## config.mk

```make
export PLATFORM = ihp-sg13g2
export DESIGN_NAME = uart_tx_arbiter
export DESIGN_NICKNAME = d
export VERILOG_FILES = /design/src/rtl/uart_tx_arbiter.sv
export SDC_FILE = /design/constraint.sdc
export NUM_CORES = 1
export LEC_CHECK = 0
export BUFFER_PORTS_ARGS = -buffer_cell sg13g2_buf_2
export CAP_MARGIN = 30
export CORE_MARGIN = 22
export CORE_UTILIZATION = 51
export DETAILED_ROUTE_END_ITERATION = 12
export PLACE_DENSITY = 0.93
export SYNTH_ARGS = -nofsm -noshare
export SYNTH_HDL_FRONTEND = slang
export SYNTH_SLANG_ARGS = --single-unit
```

## constraint.sdc

```tcl
create_clock -name sys_clk -period 1.6 [get_ports sys_clk]
set_clock_uncertainty 0.1 [all_clocks]
set_input_delay 0.32 -clock sys_clk [delete_from_list [all_inputs] [get_ports sys_clk]]
set_output_delay 0.32 -clock sys_clk [all_outputs]
set_load 0.1 [all_outputs]
```

## src/rtl/uart_tx_arbiter.sv

```systemverilog
// ---------------------------------------------------------------------------
// uart_tx_arbiter
//
// Shares one byte-serial UART transmitter between N_REQ frame requesters.
// Requesters are granted round-robin; the granted frame (up to MAX_BYTES
// bytes, byte 0 first) is latched and fed byte by byte into the transmitter
// using the tx_send_go / tx_done handshake. A one-cycle done pulse on the
// granted bit marks frame completion.
//
// Optional feature macro: ARB_TIMEOUT_EN
//   Defined   : a per-byte watchdog aborts a frame when tx_done does not
//               arrive within TIMEOUT cycles; err pulses, no done is issued.
//   Undefined : no watchdog, err is constant 0, WAIT waits indefinitely.
//
// Ports:
//   sys_clk     in   1                    system clock, rising edge
//   rst_n       in   1                    asynchronous active-low reset
//   req         in   N_REQ                level request, held until done
//   req_data    in   N_REQ*MAX_BYTES*8    frame bytes, slice i = requester i
//   req_len     in   N_REQ*LEN_W          frame length in bytes per requester
//   gnt         out  N_REQ                one-hot grant, high for whole frame
//   done        out  N_REQ                one-cycle completion pulse
//   busy        out  1                    frame in progress (state != IDLE)
//   err         out  1                    one-cycle timeout abort pulse
//   tx_data     out  8                    byte to transmitter, held stable
//   tx_send_go  out  1                    one-cycle transmitter start pulse
//   tx_done     in   1                    one-cycle byte-finished pulse
// ---------------------------------------------------------------------------
`timescale 1ns/1ps

module uart_tx_arbiter #(
   parameter int N_REQ     = 4,
   parameter int MAX_BYTES = 5,
   parameter int LEN_W     = 3,
   parameter int TIMEOUT   = 200000
) (
   input  logic                          sys_clk,
   input  logic                          rst_n,
   input  logic [N_REQ-1:0]              req,
   input  logic [N_REQ*MAX_BYTES*8-1:0]  req_data,
   input  logic [N_REQ*LEN_W-1:0]        req_len,
   output logic [N_REQ-1:0]              gnt,
   output logic [N_REQ-1:0]              done,
   output logic                          busy,
   output logic                          err,
   output logic [7:0]                    tx_data,
   output logic                          tx_send_go,
   input  logic                          tx_done
);

   localparam int IDX_W   = (N_REQ > 1) ? $clog2(N_REQ) : 1;
   localparam int FRAME_W = MAX_BYTES * 8;
   localparam logic [LEN_W-1:0] MAX_LEN = LEN_W'(MAX_BYTES);

   // Elaboration-time guard on the parameter set.
   if (N_REQ < 2 || N_REQ > 8 || MAX_BYTES < 1 ||
       MAX_BYTES > (2**LEN_W - 1) || TIMEOUT < 1) begin : g_bad_params
      $error("uart_tx_arbiter: illegal parameter combination");
   end

   typedef enum logic [1:0] {
      IDLE = 2'd0,
      LOAD = 2'd1,
      WAIT = 2'd2,
      DONE = 2'd3
   } state_t;

   state_t              state_q;
   logic [IDX_W-1:0]    ptr_q;     // last requester served
   logic [IDX_W-1:0]    idx_q;     // requester owning the current frame
   logic [FRAME_W-1:0]  frame_q;   // remaining bytes, next byte in [7:0]
   logic [LEN_W-1:0]    len_q;     // clamped frame length
   logic [LEN_W-1:0]    cnt_q;     // bytes launched so far

`ifdef ARB_TIMEOUT_EN
   localparam int TO_W = $clog2(TIMEOUT + 1);
   logic [TO_W-1:0]     to_cnt_q;
`endif

   // -----------------------------------------------------------------------
   // Round-robin selection: first set request bit after ptr_q, with wrap.
   // -----------------------------------------------------------------------
   logic                sel_found;
   logic [IDX_W-1:0]    sel_idx;
   logic [FRAME_W-1:0]  sel_frame;
   logic [LEN_W-1:0]    sel_len_raw;
   logic [LEN_W-1:0]    sel_len;

   always_comb begin
      int cand;
      // NOTE: every variable gets a default before any conditional write so
      // no path leaves it unassigned, which would otherwise infer a latch.
      sel_found = 1'b0;
      sel_idx   = '0;
      cand      = 0;
      for (int i = 1; i <= N_REQ; i++) begin
         cand = (int'(ptr_q) + i) % N_REQ;
         if (!sel_found && req[IDX_W'(cand)]) begin
            sel_found = 1'b1;
            sel_idx   = IDX_W'(cand);
         end
      end
      sel_frame   = req_data[int'(sel_idx)*FRAME_W +: FRAME_W];
      sel_len_raw = req_len[int'(sel_idx)*LEN_W +: LEN_W];
      sel_len     = (sel_len_raw > MAX_LEN) ? MAX_LEN : sel_len_raw;
   end

   // -----------------------------------------------------------------------
   // Control FSM with registered outputs.
   // -----------------------------------------------------------------------
   always_ff @(posedge sys_clk or negedge rst_n) begin
      if (!rst_n) begin
         state_q    <= IDLE;
         ptr_q      <= IDX_W'(N_REQ - 1);
         idx_q      <= '0;
         // NOTE: the frame register is small and explicitly reset so no
         // stale bytes from an aborted frame are ever visible after reset.
         frame_q    <= '0;
         len_q      <= '0;
         cnt_q      <= '0;
         gnt        <= '0;
         done       <= '0;
         busy       <= 1'b0;
         err        <= 1'b0;
         tx_data    <= 8'h00;
         tx_send_go <= 1'b0;
`ifdef ARB_TIMEOUT_EN
         to_cnt_q   <= '0;
`endif
      end else begin
         // NOTE: non-blocking assignments throughout, so every branch reads
         // the pre-edge value of each register regardless of statement order.
         tx_send_go <= 1'b0;
         done       <= '0;
         err        <= 1'b0;

         case (state_q)
            IDLE: begin
               if (sel_found) begin
                  idx_q   <= sel_idx;
                  frame_q <= sel_frame;
                  len_q   <= sel_len;
                  gnt     <= N_REQ'(1) << sel_idx;
                  busy    <= 1'b1;
                  state_q <= (sel_len == '0) ? DONE : LOAD;
               end
            end

            LOAD: begin
               tx_send_go <= 1'b1;
               tx_data    <= frame_q[7:0];
               cnt_q      <= cnt_q + 1'b1;
`ifdef ARB_TIMEOUT_EN
               to_cnt_q   <= '0;
`endif
               state_q    <= WAIT;
            end

            WAIT: begin
               if (tx_done) begin
                  frame_q <= frame_q >> 8;
                  state_q <= (cnt_q < len_q) ? LOAD : DONE;
               end
`ifdef ARB_TIMEOUT_EN
               // Abort lands exactly TIMEOUT cycles after the send pulse.
               else if (to_cnt_q == TO_W'(TIMEOUT - 1)) begin
                  err     <= 1'b1;
                  gnt     <= '0;
                  busy    <= 1'b0;
                  cnt_q   <= '0;
                  ptr_q   <= idx_q;
                  state_q <= IDLE;
               end else begin
                  to_cnt_q <= to_cnt_q + 1'b1;
               end
`endif
            end

            DONE: begin
               done    <= N_REQ'(1) << idx_q;
               gnt     <= '0;
               busy    <= 1'b0;
               cnt_q   <= '0;
               ptr_q   <= idx_q;
               state_q <= IDLE;
            end

            default: state_q <= IDLE;
         endcase
      end
   end

endmodule

```

==> results of run 1 <==
-- cell usage in the layout, fill, tap and decap left out, types with 2 or more instances in the layout --
| master | netlist | final |
|---|---|---|
| buf_2 | 17 | 215 |
| o21ai_1 | 90 | 90 |
| dfrbpq_1 | 70 | 69 |
| nand2_1 | 54 | 54 |
| buf_1 | 19 | 53 |
| mux2_1 | 49 | 49 |
| a221oi_1 | 43 | 43 |
| a21o_1 | 36 | 36 |
| buf_8 | 4 | 30 |
| inv_1 | 18 | 28 |
| nor2_1 | 8 | 8 |
| nor3_1 | 7 | 7 |
| a21oi_1 | 7 | 7 |
| nand2b_1 | 7 | 7 |
| and2_1 | 7 | 7 |
| nand3_1 | 5 | 5 |
| buf_4 | 5 | 5 |
| a22oi_1 | 4 | 4 |
| nand2b_2 | 2 | 2 |
| nor2b_1 | 3 | 2 |
| a21oi_2 | 2 | 2 |
| mux4_1 | 2 | 2 |
-- layout make-up --
type | count | share of cell area [%]
multi-input cells | 329 | 35.85
clock inverters | 10 | 0.5158
inverters | 20 | 1.100
tie cells | 1 | 0.06878
repair buffers | 287 | 26.24
clock buffers | 17 | 3.714
flip-flops and latches | 70 | 32.51
-- sequential cells by signal, indices dropped and copies added, names as in the netlist --
name	cells
gnt	4
tx_data	8
tx_send_go	1
state_q	2
cnt_q	3
len_q	3
frame_q	40
done	4
idx_q	2
busy	1
ptr_q	2
-- what timing repair did --
item,in CTS,in global routing
setup buffers,1,5
resized for setup,2,6
endpoints found under the hold margin,0,0
endpoints found under the setup margin,32,32
pin swaps,1,12
-- kinds of logic after synthesis --
group,Yosys count
buffers and inverters,67
DFF,70
and+or+nand+nor,96
muxes,51
other,1
AOI/OAI and AO/OA,182
-- per-layer routing --
layer	wire length [um]	track usage (%)
Metal5	0	0
Metal3	9236	15.19
Metal4	1115	0.3363
Metal2	12440	28.63
-- final timing paths --
| check | endpoint | startpoint | depth (start not counted) | slack (ns) |
|---|---|---|---|---|
| min reg2reg | frame_q[7] | frame_q[7] | 2 | 0.19 |
| min in group asynchronous | ptr_q[0] | rst_n | 1 | 0.15 |
| min | frame_q[38] | req_data[38] | 3 | 0.13 |
| max | frame_q[11] | ptr_q[1] | 10 | 0.06 |
| max reg2reg | frame_q[11] | ptr_q[1] | 10 | 0.06 |
| max in group asynchronous | frame_q[2] | rst_n | 3 | 0.86 |
-- per-stage QoR --
| stage | setup WS [ns] | power [mW] | util [%] | cell area (um2) | hold slack, ns |
|---|---|---|---|---|---|
| 2_1_floorplan | 0.1050 | 6.772 | - | 7882 | 0.1622 |
| 3_3_place_gp | -0.1553 | 7.768 | 66.78 | 10000 | 0.1734 |
| 3_5_place_dp | -0.2363 | 7.977 | 66.78 | 10000 | 0.1775 |
| 4_1_cts | 0.01300 | 9.277 | 69.89 | 10470 | 0.1213 |
| 5_1_grt | -0.03173 | 9.846 | 70.45 | 10550 | 0.1211 |
| 6_report | 0.05950 | 9.377 | 70.45 | 10550 | 0.1344 |
-- power groups by stage --
stage	clock [mW]	sequential (mW)	combinational [mW]
3_3_place_gp	0	3.79	3.98
3_5_place_dp	0	3.82	4.15
5_1_grt	1.35	3.86	4.64
2_1_floorplan	0	4.24	2.54
4_1_cts	1.27	3.80	4.20
6_report	1.26	3.81	4.31
-- synth_stat cells (7+ instances only) --
master | n | area share (%)
a21o_1 | 36 | 5.8
a21oi_1 | 7 | 0.81
a221oi_1 | 43 | 7.9
and2_1 | 7 | 0.81
buf_1 | 19 | 1.7
buf_2 | 17 | 2.0
dfrbpq_1 | 70 | 44
inv_1 | 18 | 1.2
mux2_1 | 49 | 11
nand2_1 | 54 | 5.0
nand2b_1 | 7 | 0.81
nor2_1 | 8 | 0.74
nor3_1 | 7 | 0.81
o21ai_1 | 90 | 10
-- worst max-delay path: stages (launching register included) --
cell,delay [ns]
dfrbpq_2,0.20
nand2b_2,0.12
a21oi_2,0.06
nor2_1,0.04
a221oi_1,0.10
buf_2,0.15
buf_8,0.10
buf_8,0.09
mux2_1,0.16
a221oi_1,0.18
o21ai_1,0.10
==> results.py, run 1 <==
metrics = {
    "clock_tree": {
        "cts_inserted_buffers": 17,
        "cts-root-buf": "buf_4",
        "clock_latency_ns": 0.33,
        "clk_path_buf_depth": 2,
        "cts_sinks": 70,
        "holdBufCountCts": 0,
        "cts_tree": "done",
        "path_clk_slew_ns": 0.03,
        "htree_levels": 4,
    },
    "finish": {
        "register_area_mm2": 0.003431,
        "diodes": 0,
        "nFillCells": 692,
        "drive_above_1_share_pct": 35.42,
        "final_cells": 734,
        "area_growth_pct": 33.89,
        "multiInputGateArea_mm2": 0.003783,
        "num-nets-final": 905,
    },
    "sta": {
        "setup_tns_ns": 0,
        "grt_setup_unrepaired": "true",
        "fmax_mhz": 649.1,
        "hold_viol_final": 0,
        "slew_violations": 0,
        "relSlewSlack_pct": 90.77,
        "drv_fanout": 1,
        "setup_viol": 0,
        "period_share_pct": 96.28,
        "fin_crit_ns": 1.540,
        "tightest_slew_ns": 0.2313,
    },
    "critical_path": {
        "crit_path_end_kind": "flip-flop",
        "crit_required_ns": 1.70,
        "crit_type": "reg2reg",
        "cp-start-kind": "flip-flop",
        "critPathMaxFanout": 8,
        "cp.arrival_ns": 1.64,
    },
    "grt": {
        "grt_max_degree": 17,
        "antenna_found_initial": 0,
        "grt_pass1_wl_um": 33990,
        "grt.total_usage_pct": 10.63,
        "gr-total-overflow": 0,
        "grt_pass1_vias": 4704,
    },
    "synthesis": {
        "seq_area_frac_synth_pct": 43.51,
        "synth_xor_xnor_area_share_pct": 0,
        "synth.distinct_cells": 29,
        "synth-seq-cells": 70,
        "dominantRegCellSynth": "dfrbpq_1",
        "yosysWarnings": 1,
        "syn-instance-count": 467,
        "synth.avg_cell_area_um2": 16.88,
        "synth_comb_area_leader": "compound AO/OA/AOI/OAI gates",
        "synth_fp_nets": 646,
        "synth_mux_area_share_pct": 12.25,
        "synth_area_mm2": 0.007882,
        "synth_simple_gate_area_share_pct": 9.899,
        "synth_compound_area_share_pct": 25.80,
    },
    "floorplanning": {
        "tapCellCount": 0,
        "coreArea_mm2": 0.01498,
        "die_x_um": 168.3,
        "die_y_um": 168.3,
        "start_util_pct": 52.62,
        "fp-row-count": 32,
        "die-area_mm2": 0.02833,
        "pin_count": 198,
    },
    "drt": {
        "drtIter0Drc": 302,
        "drtAntennaViolNets": 0,
        "routed_wl_um": 22790,
        "via_per_inst": 6.223,
        "vias": 4568,
        "wl_per_cell_um": 31.05,
        "drtPass1Iterations": 4,
        "drc": 0,
    },
    "worst_hold_path": {
        "hold_path_class": "in2reg",
    },
    "job": {
        "maxCapViolations": 0,
    },
    "pwr": {
        "p_sw_mw": 3.236,
        "p_per_area_mw_per_mm2": 888.6,
        "p_clk_share_pct": 13.5,
        "p_int_mw": 6.141,
        "power_leakage_nw": 363.1,
        "ir_worst_vdd_v": 0.02375,
        "power_frac_seq_pct": 40.6,
        "combPwrFrac_pct": 45.9,
        "switching_share_pct": 34.51,
    },
    "place": {
        "dp_hpwl_um": 19270,
        "dp_cells": 701,
        "portBuffers": 196,
        "place_congestion": 0.6412,
    },
    "run_status": {
        "violations": "fanout limit",
        "outcome": "complete, but fails checks",
    },
}
(Power assumes the default switching activity.)
==> inputs of run 2 (changes only) <==
--- a/config.mk
+++ b/config.mk
@@ -10,6 +10,7 @@
 export CORE_MARGIN = 22
 export CORE_UTILIZATION = 51
 export DETAILED_ROUTE_END_ITERATION = 12
+export MAX_ROUTING_LAYER = Metal4
 export PLACE_DENSITY = 0.93
 export SYNTH_ARGS = -nofsm -noshare
 export SYNTH_HDL_FRONTEND = slang
==> run 2 against run 1 <==
The flow still finishes with violations (fanout limit). Routed wire length down 0.21%. Die area unchanged. Final area unchanged. Utilization unchanged. Fmax up 0.78%. Non-clock buffer count unchanged. Global-route usage up 4.2 points. Hold slack better by 0.0019 ns. Sequential share of layout area unchanged. Critical path depth unchanged. Power about the same. Critical path type unchanged. Largest cell class unchanged. Highest routed layer unchanged.
==> results.py, run 2 (synthesis gave the netlist of run 1 again) <==
metrics = {
    "critical_path": {
        "cp.arrival_ns": 1.63,
        "crit_required_ns": 1.70,
        "timing.rr.start": "ptr_q[1]",
        "cp-endpoint": "len_q[1]",
        "crit_path_end_kind": "flip-flop",
        "cp-start-kind": "flip-flop",
        "startpoint": "ptr_q[1]",
        "r2r-end": "len_q[1]",
        "rr_worst_depth": 10,
        "rrSetupSlack_ns": 0.07,
        "critPathMaxFanout": 8,
        "crit_type": "reg2reg",
    },
    "finish": {
        "final_cells": 734,
        "layout_commonest_cell": "buf_2",
        "drive_above_1_share_pct": 35.42,
        "reg.largest.list": "frame_q (40), tx_data (8)",
        "layout_common_cells": "215 x buf_2, 90 x o21ai_1, 69 x dfrbpq_1",
        "diodes": 0,
        "largest_reg_flops": 40,
        "fin_util_pct": 70.45,
        "num-nets-final": 905,
        "regMostFlops": "frame_q",
        "area_growth_pct": 33.89,
    },
    "place": {
        "dp_hpwl_um": 19270,
        "portBuffers": 196,
        "place_congestion": 0.8103,
        "dp_cells": 701,
    },
    "floorplanning": {
        "tapCellCount": 0,
        "die-area_mm2": 0.02833,
        "fp-row-count": 32,
        "start_util_pct": 52.62,
        "pin_count": 198,
        "die_y_um": 168.3,
        "die_x_um": 168.3,
        "coreArea_mm2": 0.01498,
    },
    "pwr": {
        "power_leakage_nw": 363.1,
        "ir_worst_vdd_v": 0.02374,
        "p_per_area_mw_per_mm2": 887.7,
    },
    "drt": {
        "wl_metal2_um": 12150,
        "drtIter0Drc": 330,
        "wl_metal3_um": 9253,
        "via_per_inst": 6.272,
        "wl_metal4_um": 1346,
        "drc": 0,
        "drtPass1Iterations": 4,
        "vias": 4604,
        "wl_per_cell_um": 30.99,
        "drtAntennaViolNets": 0,
        "routed_wl_um": 22750,
    },
    "clock_tree": {
        "cts_inserted_buffers": 17,
        "htree_levels": 4,
        "clock_latency_ns": 0.33,
        "cts-root-buf": "buf_4",
        "cts_tree": "done",
        "path_clk_slew_ns": 0.03,
        "holdBufCountCts": 0,
        "cts_sinks": 70,
        "clk_path_buf_depth": 2,
    },
    "sta": {
        "grt_setup_unrepaired": "true",
        "drv_fanout": 1,
        "setup_viol": 0,
        "hold_viol_final": 0,
        "period_share_pct": 95.54,
        "setup_tns_ns": 0,
        "relSlewSlack_pct": 90.69,
        "slew_violations": 0,
        "tightest_slew_ns": 0.2334,
        "fmax_mhz": 654.2,
        "fin_crit_ns": 1.529,
    },
    "grt": {
        "gr-total-overflow": 0,
        "antenna_found_initial": 0,
        "grt_pass1_vias": 4736,
        "grt_max_degree": 17,
        "grt_pass1_wl_um": 34090,
        "grt.total_usage_pct": 14.78,
    },
    "run_status": {
        "outcome": "complete, but fails checks",
        "violations": "fanout limit",
    },
    "worst_hold_path": {
        "hold_path_class": "in2async",
    },
    "job": {
        "maxCapViolations": 0,
    },
}
==> run 2: cell counts in the layout (fill, tap and decap cells not counted) <==
No cell type changed its count.
==> run 2: layout make-up <==
type / instances / area, um2
Fill cell: 692 / 4427
Multi-Input combinational cell: 329 / 3783
Sequential cell: 70 / 3431
Timing Repair Buffer: 287 / 2769
Clock buffer: 17 / 391.9
Inverter: 20 / 116.1
Clock inverter: 10 / 54.43
Tie cell: 1 / 7.258
==> run 2: per-stage QoR <==
| stage | hold WS [ns] | power [mW] | area, um2 | worst slack (ns) |
|---|---|---|---|---|
| floorplan | 0.1622 | 6.772 | 7882 | 0.1050 |
| global placement | 0.1734 | 7.768 | 10000 | -0.1553 |
| detailed placement | 0.1775 | 7.977 | 10000 | -0.2363 |
| CTS | 0.1213 | 9.277 | 10470 | 0.01300 |
| global route | 0.1242 | 9.848 | 10550 | -0.03181 |
| finish | 0.1363 | 9.368 | 10550 | 0.07137 |
==> run 2: power by group <==
group / internal (mW) / switching [mW] / total [mW]
combinational: 1.88 / 2.42 / 4.30
sequential: 3.49 / 0.312 / 3.81
clock: 0.771 / 0.490 / 1.26
==> run 2: how the worst min path moves through the flow <==
| stage | to | from | slack, ns | cells past startpoint |
|---|---|---|---|---|
| after floorplan | frame_q[0] | frame_q[0] | 0.16 | 2 |
| after global placement | frame_q[7] | frame_q[7] | 0.17 | 2 |
| after detailed placement | frame_q[23] | frame_q[23] | 0.18 | 2 |
| after CTS | frame_q[38] | req_data[38] | 0.12 | 3 |
| after global routing | frame_q[33] | req_data[33] | 0.12 | 3 |
| final | ptr_q[0] | rst_n | 0.14 | 1 |
==> run 2: metal layers <==
layer   GRT usage [%]  share of wire, %  vias to the layer above
Metal1              -                 -                     2296
Metal2          28.57                53                     2103
Metal3          15.17                41                      205
Metal4         0.4804               5.9                        0
Metal5              -                 0                        -
==> run 2: critical path, cell delays in order (launching register included) <==
cell	delay (ns)
dfrbpq_2	0.20
nand2b_2	0.12
a21oi_2	0.06
nor2_1	0.04
a221oi_1	0.10
buf_2	0.15
buf_8	0.10
buf_8	0.09
mux4_1	0.19
nand2b_1	0.14
o21ai_1	0.11
==> run 2: repair_timing <==
item | CTS | global route
setup endpoints to repair | 32 | 31
resized for setup | 2 | 6
setup buffers | 1 | 5
pin swaps | 1 | 12
==> inputs of run 3 (changes only) <==
--- a/config.mk
+++ b/config.mk
@@ -5,6 +5,7 @@
 export SDC_FILE = /design/constraint.sdc
 export NUM_CORES = 1
 export LEC_CHECK = 0
+export ABC_AREA = 1
 export BUFFER_PORTS_ARGS = -buffer_cell sg13g2_buf_2
 export CAP_MARGIN = 30
 export CORE_MARGIN = 22
==> run 3 against run 2 <==
The flow finishes with violations (fanout limit, setup timing). Flip-flop and latch count stayed put. Final area is 9.5% higher. Synthesized area is 1.8% higher. Die area is 1.3% higher. Synthesized cell count is 27% higher. Highest routed layer unchanged.
==> results.py, run 3 <==
metrics = {
    "finish": {
        "drive_above_1_share_pct": 37.05,
        "reg.largest.list": "frame_q (40), tx_data (8)",
        "register_area_mm2": 0.003431,
        "fin_util_pct": 76.23,
        "nFillCells": 559,
        "diodes": 0,
        "area_growth_pct": 44.02,
        "regMostFlops": "frame_q",
        "fin_area_mm2": 0.01155,
        "layout_common_cells": "209 x buf_2, 99 x nand2_1, 76 x inv_1",
        "layout_commonest_cell": "buf_2",
        "multiInputGateArea_mm2": 0.003759,
        "largest_reg_flops": 40,
        "num-nets-final": 1067,
    },
    "critical_path": {
        "r2r-end": "frame_q[9]",
        "critPathMaxFanout": 8,
        "cp-endpoint": "frame_q[9]",
        "path_cells": "buf_8, nor2_1, nor2_2, nand2_2, buf_1, buf_1, buf_1, nor2_2, a22oi_1, nand2_1, buf_8, buf_8, buf_8, a21oi_1, nand2_1, o21ai_1",
        "startpoint": "ptr_q[0]",
        "worst_path_most_repeated_cell": "buf_8",
        "slowest_stage": "dfrbpq_2",
        "rrSetupSlack_ns": -0.20,
        "cp-start-kind": "flip-flop",
        "crit_type": "reg2reg",
        "timing.rr.start": "ptr_q[0]",
        "rr_worst_depth": 16,
        "slowest_delay_ns": 0.19,
        "cp.arrival_ns": 1.89,
        "crit_path_end_kind": "flip-flop",
        "crit_required_ns": 1.69,
    },
    "synthesis": {
        "dominantRegCellSynth": "dfrbpq_1",
        "syn-instance-count": 591,
        "synthTopCellsByArea": "dfrbpq_1 43%, nand2_1 11%, a21oi_1 9.0%, a22oi_1 6.5%, o21ai_1 5.8%",
        "synth.distinct_cells": 26,
        "synth_largest_area_cell": "dfrbpq_1",
        "synth-seq-cells": 70,
        "synth.avg_cell_area_um2": 13.57,
        "seq_area_frac_synth_pct": 42.76,
        "yosysWarnings": 1,
        "synth_commonest_cells": "118 x nand2_1, 80 x a21oi_1, 70 x dfrbpq_1, 69 x inv_1, 51 x o21ai_1",
        "synth_fp_nets": 770,
        "yosysMostFrequentCell": "nand2_1",
        "synth_top_area_share_pct": 42.76,
        "synth_area_mm2": 0.008021,
    },
    "sta": {
        "slew_violations": 0,
        "fmax_mhz": 556.9,
        "tightest_slew_ns": 0.3106,
        "fin_crit_ns": 1.796,
        "setup_viol": 45,
        "period_share_pct": 112.2,
        "relSlewSlack_pct": 87.61,
        "grt_setup_unrepaired": "true",
        "hold_viol_final": 0,
        "layout_setup_ws_ns": -0.1955,
        "drv_fanout": 1,
    },
    "run_status": {
        "violations": "fanout limit, setup timing",
        "outcome": "complete, but fails checks",
    },
    "place": {
        "pre_cts_ws_ns": -0.1956,
        "place_congestion": 0.8357,
        "portBuffers": 196,
        "post_dp_cell_area_mm2": 0.01050,
        "dp_hpwl_um": 20800,
    },
    "drt": {
        "vias": 6106,
        "drtAntennaViolNets": 0,
        "drtIter0Drc": 636,
        "wl_per_cell_um": 33.32,
        "routed_wl_um": 29850,
        "drtPass1Iterations": 5,
        "drc": 0,
        "via_per_inst": 6.815,
    },
    "grt": {
        "gr-total-overflow": 0,
        "grt.total_usage_pct": 16.63,
        "antenna_found_initial": 0,
        "grt_max_degree": 17,
        "grt_pass1_vias": 5434,
        "grt_pass1_wl_um": 38380,
    },
    "clock_tree": {
        "holdBufCountCts": 0,
        "clock_latency_ns": 0.33,
        "clk_path_buf_depth": 2,
        "cts_inserted_buffers": 17,
        "cts_tree": "done",
        "htree_levels": 4,
        "path_clk_slew_ns": 0.03,
        "cts-root-buf": "buf_4",
        "cts_sinks": 70,
    },
    "floorplanning": {
        "die-area_mm2": 0.02870,
        "fp-row-count": 32,
        "die_y_um": 169.4,
        "start_util_pct": 52.93,
        "pin_count": 198,
        "coreArea_mm2": 0.01515,
        "die_x_um": 169.4,
        "tapCellCount": 0,
    },
    "job": {
        "maxCapViolations": 0,
    },
    "worst_hold_path": {
        "hold_path_class": "in2async",
    },
}
-- run 3: changes by cell type after synthesis, moves of 6 or more --
| cell | previous run | this run |
|---|---|---|
| and2_1 | 7 | 1 |
| a221oi_1 | 43 | 0 |
| a21o_1 | 36 | 10 |
| o21ai_1 | 90 | 51 |
| nand3_1 | 5 | 36 |
| nand2b_1 | 7 | 0 |
| nand2_2 | 0 | 10 |
| inv_1 | 18 | 69 |
| nor2_1 | 8 | 29 |
| buf_2 | 17 | 4 |
| a22oi_1 | 4 | 48 |
| a21oi_1 | 7 | 80 |
| mux2_1 | 49 | 0 |
| nand2_1 | 54 | 118 |
-- run 3: logic make-up after synthesis --
| kind of cell | after synthesis | share of synthesized area [%] |
|---|---|---|
| xor+xnor | 2 | 0.3620 |
| other cells | 1 | 0.09050 |
| simple gates | 216 | 21.79 |
| flops | 70 | 42.76 |
| compound gates | 189 | 22.90 |
| buf+inv | 113 | 12.10 |
-- run 3: per-layer routing --
metal   track usage, %  up-vias  wire (um)
Metal1               -     2640          -
Metal2           31.38     2848      14220
Metal3           17.02      618      11580
Metal4           1.360        0       4055
Metal5               -        -          0
-- run 3: critical path: cells and delay by family (launching register included) --
kind	cells	cell delay, ns
buf+inv	7	0.57
simple gates	6	0.50
compound gates	3	0.30
flops	1	0.19
-- run 3: repair_timing --
action                     in CTS  in global routing
gates resized for setup        29                 37
pin swaps                      17                 24
setup buffers                  11                 10
setup endpoints to repair      43                 45
-- run 3: worst min-delay path by stage --
| stage | from | end | slack, ns |
|---|---|---|---|
| 2_1_floorplan | idx_q[0] | done[0] | 0.13 |
| 3_3_place_gp | idx_q[0] | done[0] | 0.14 |
| 3_5_place_dp | idx_q[0] | done[0] | 0.15 |
| 4_1_cts | tx_done | state_q[1] | 0.11 |
| 5_1_grt | rst_n | frame_q[25] | 0.12 |
| 6_report | rst_n | frame_q[25] | 0.13 |
-- run 3: cell type report --
type / instances / area share [%]
tie: 1 / 0.06282
inverter: 72 / 3.644
sequential: 70 / 29.70
clock inverter: 10 / 0.4712
clock buffer: 17 / 3.392
timing repair buffer: 319 / 30.19
multi-input combinational: 407 / 32.54
-- run 3: stage by stage --
| stage | hold WS [ns] | instances | TNS [ns] |
|---|---|---|---|
| detailed placement | 0.1485 | 849 | -6.671 |
| CTS | 0.1062 | 886 | -0.6346 |
| floorplan | 0.1321 | 591 | 0 |
| global placement | 0.1366 | 849 | -3.016 |
| finish | 0.1341 | 896 | -6.152 |
| global route | 0.1161 | 896 | -10.45 |
Power of run 3 is not shown: default switching activity piles up to over one toggle a cycle in this logic, so the estimate is an artifact.
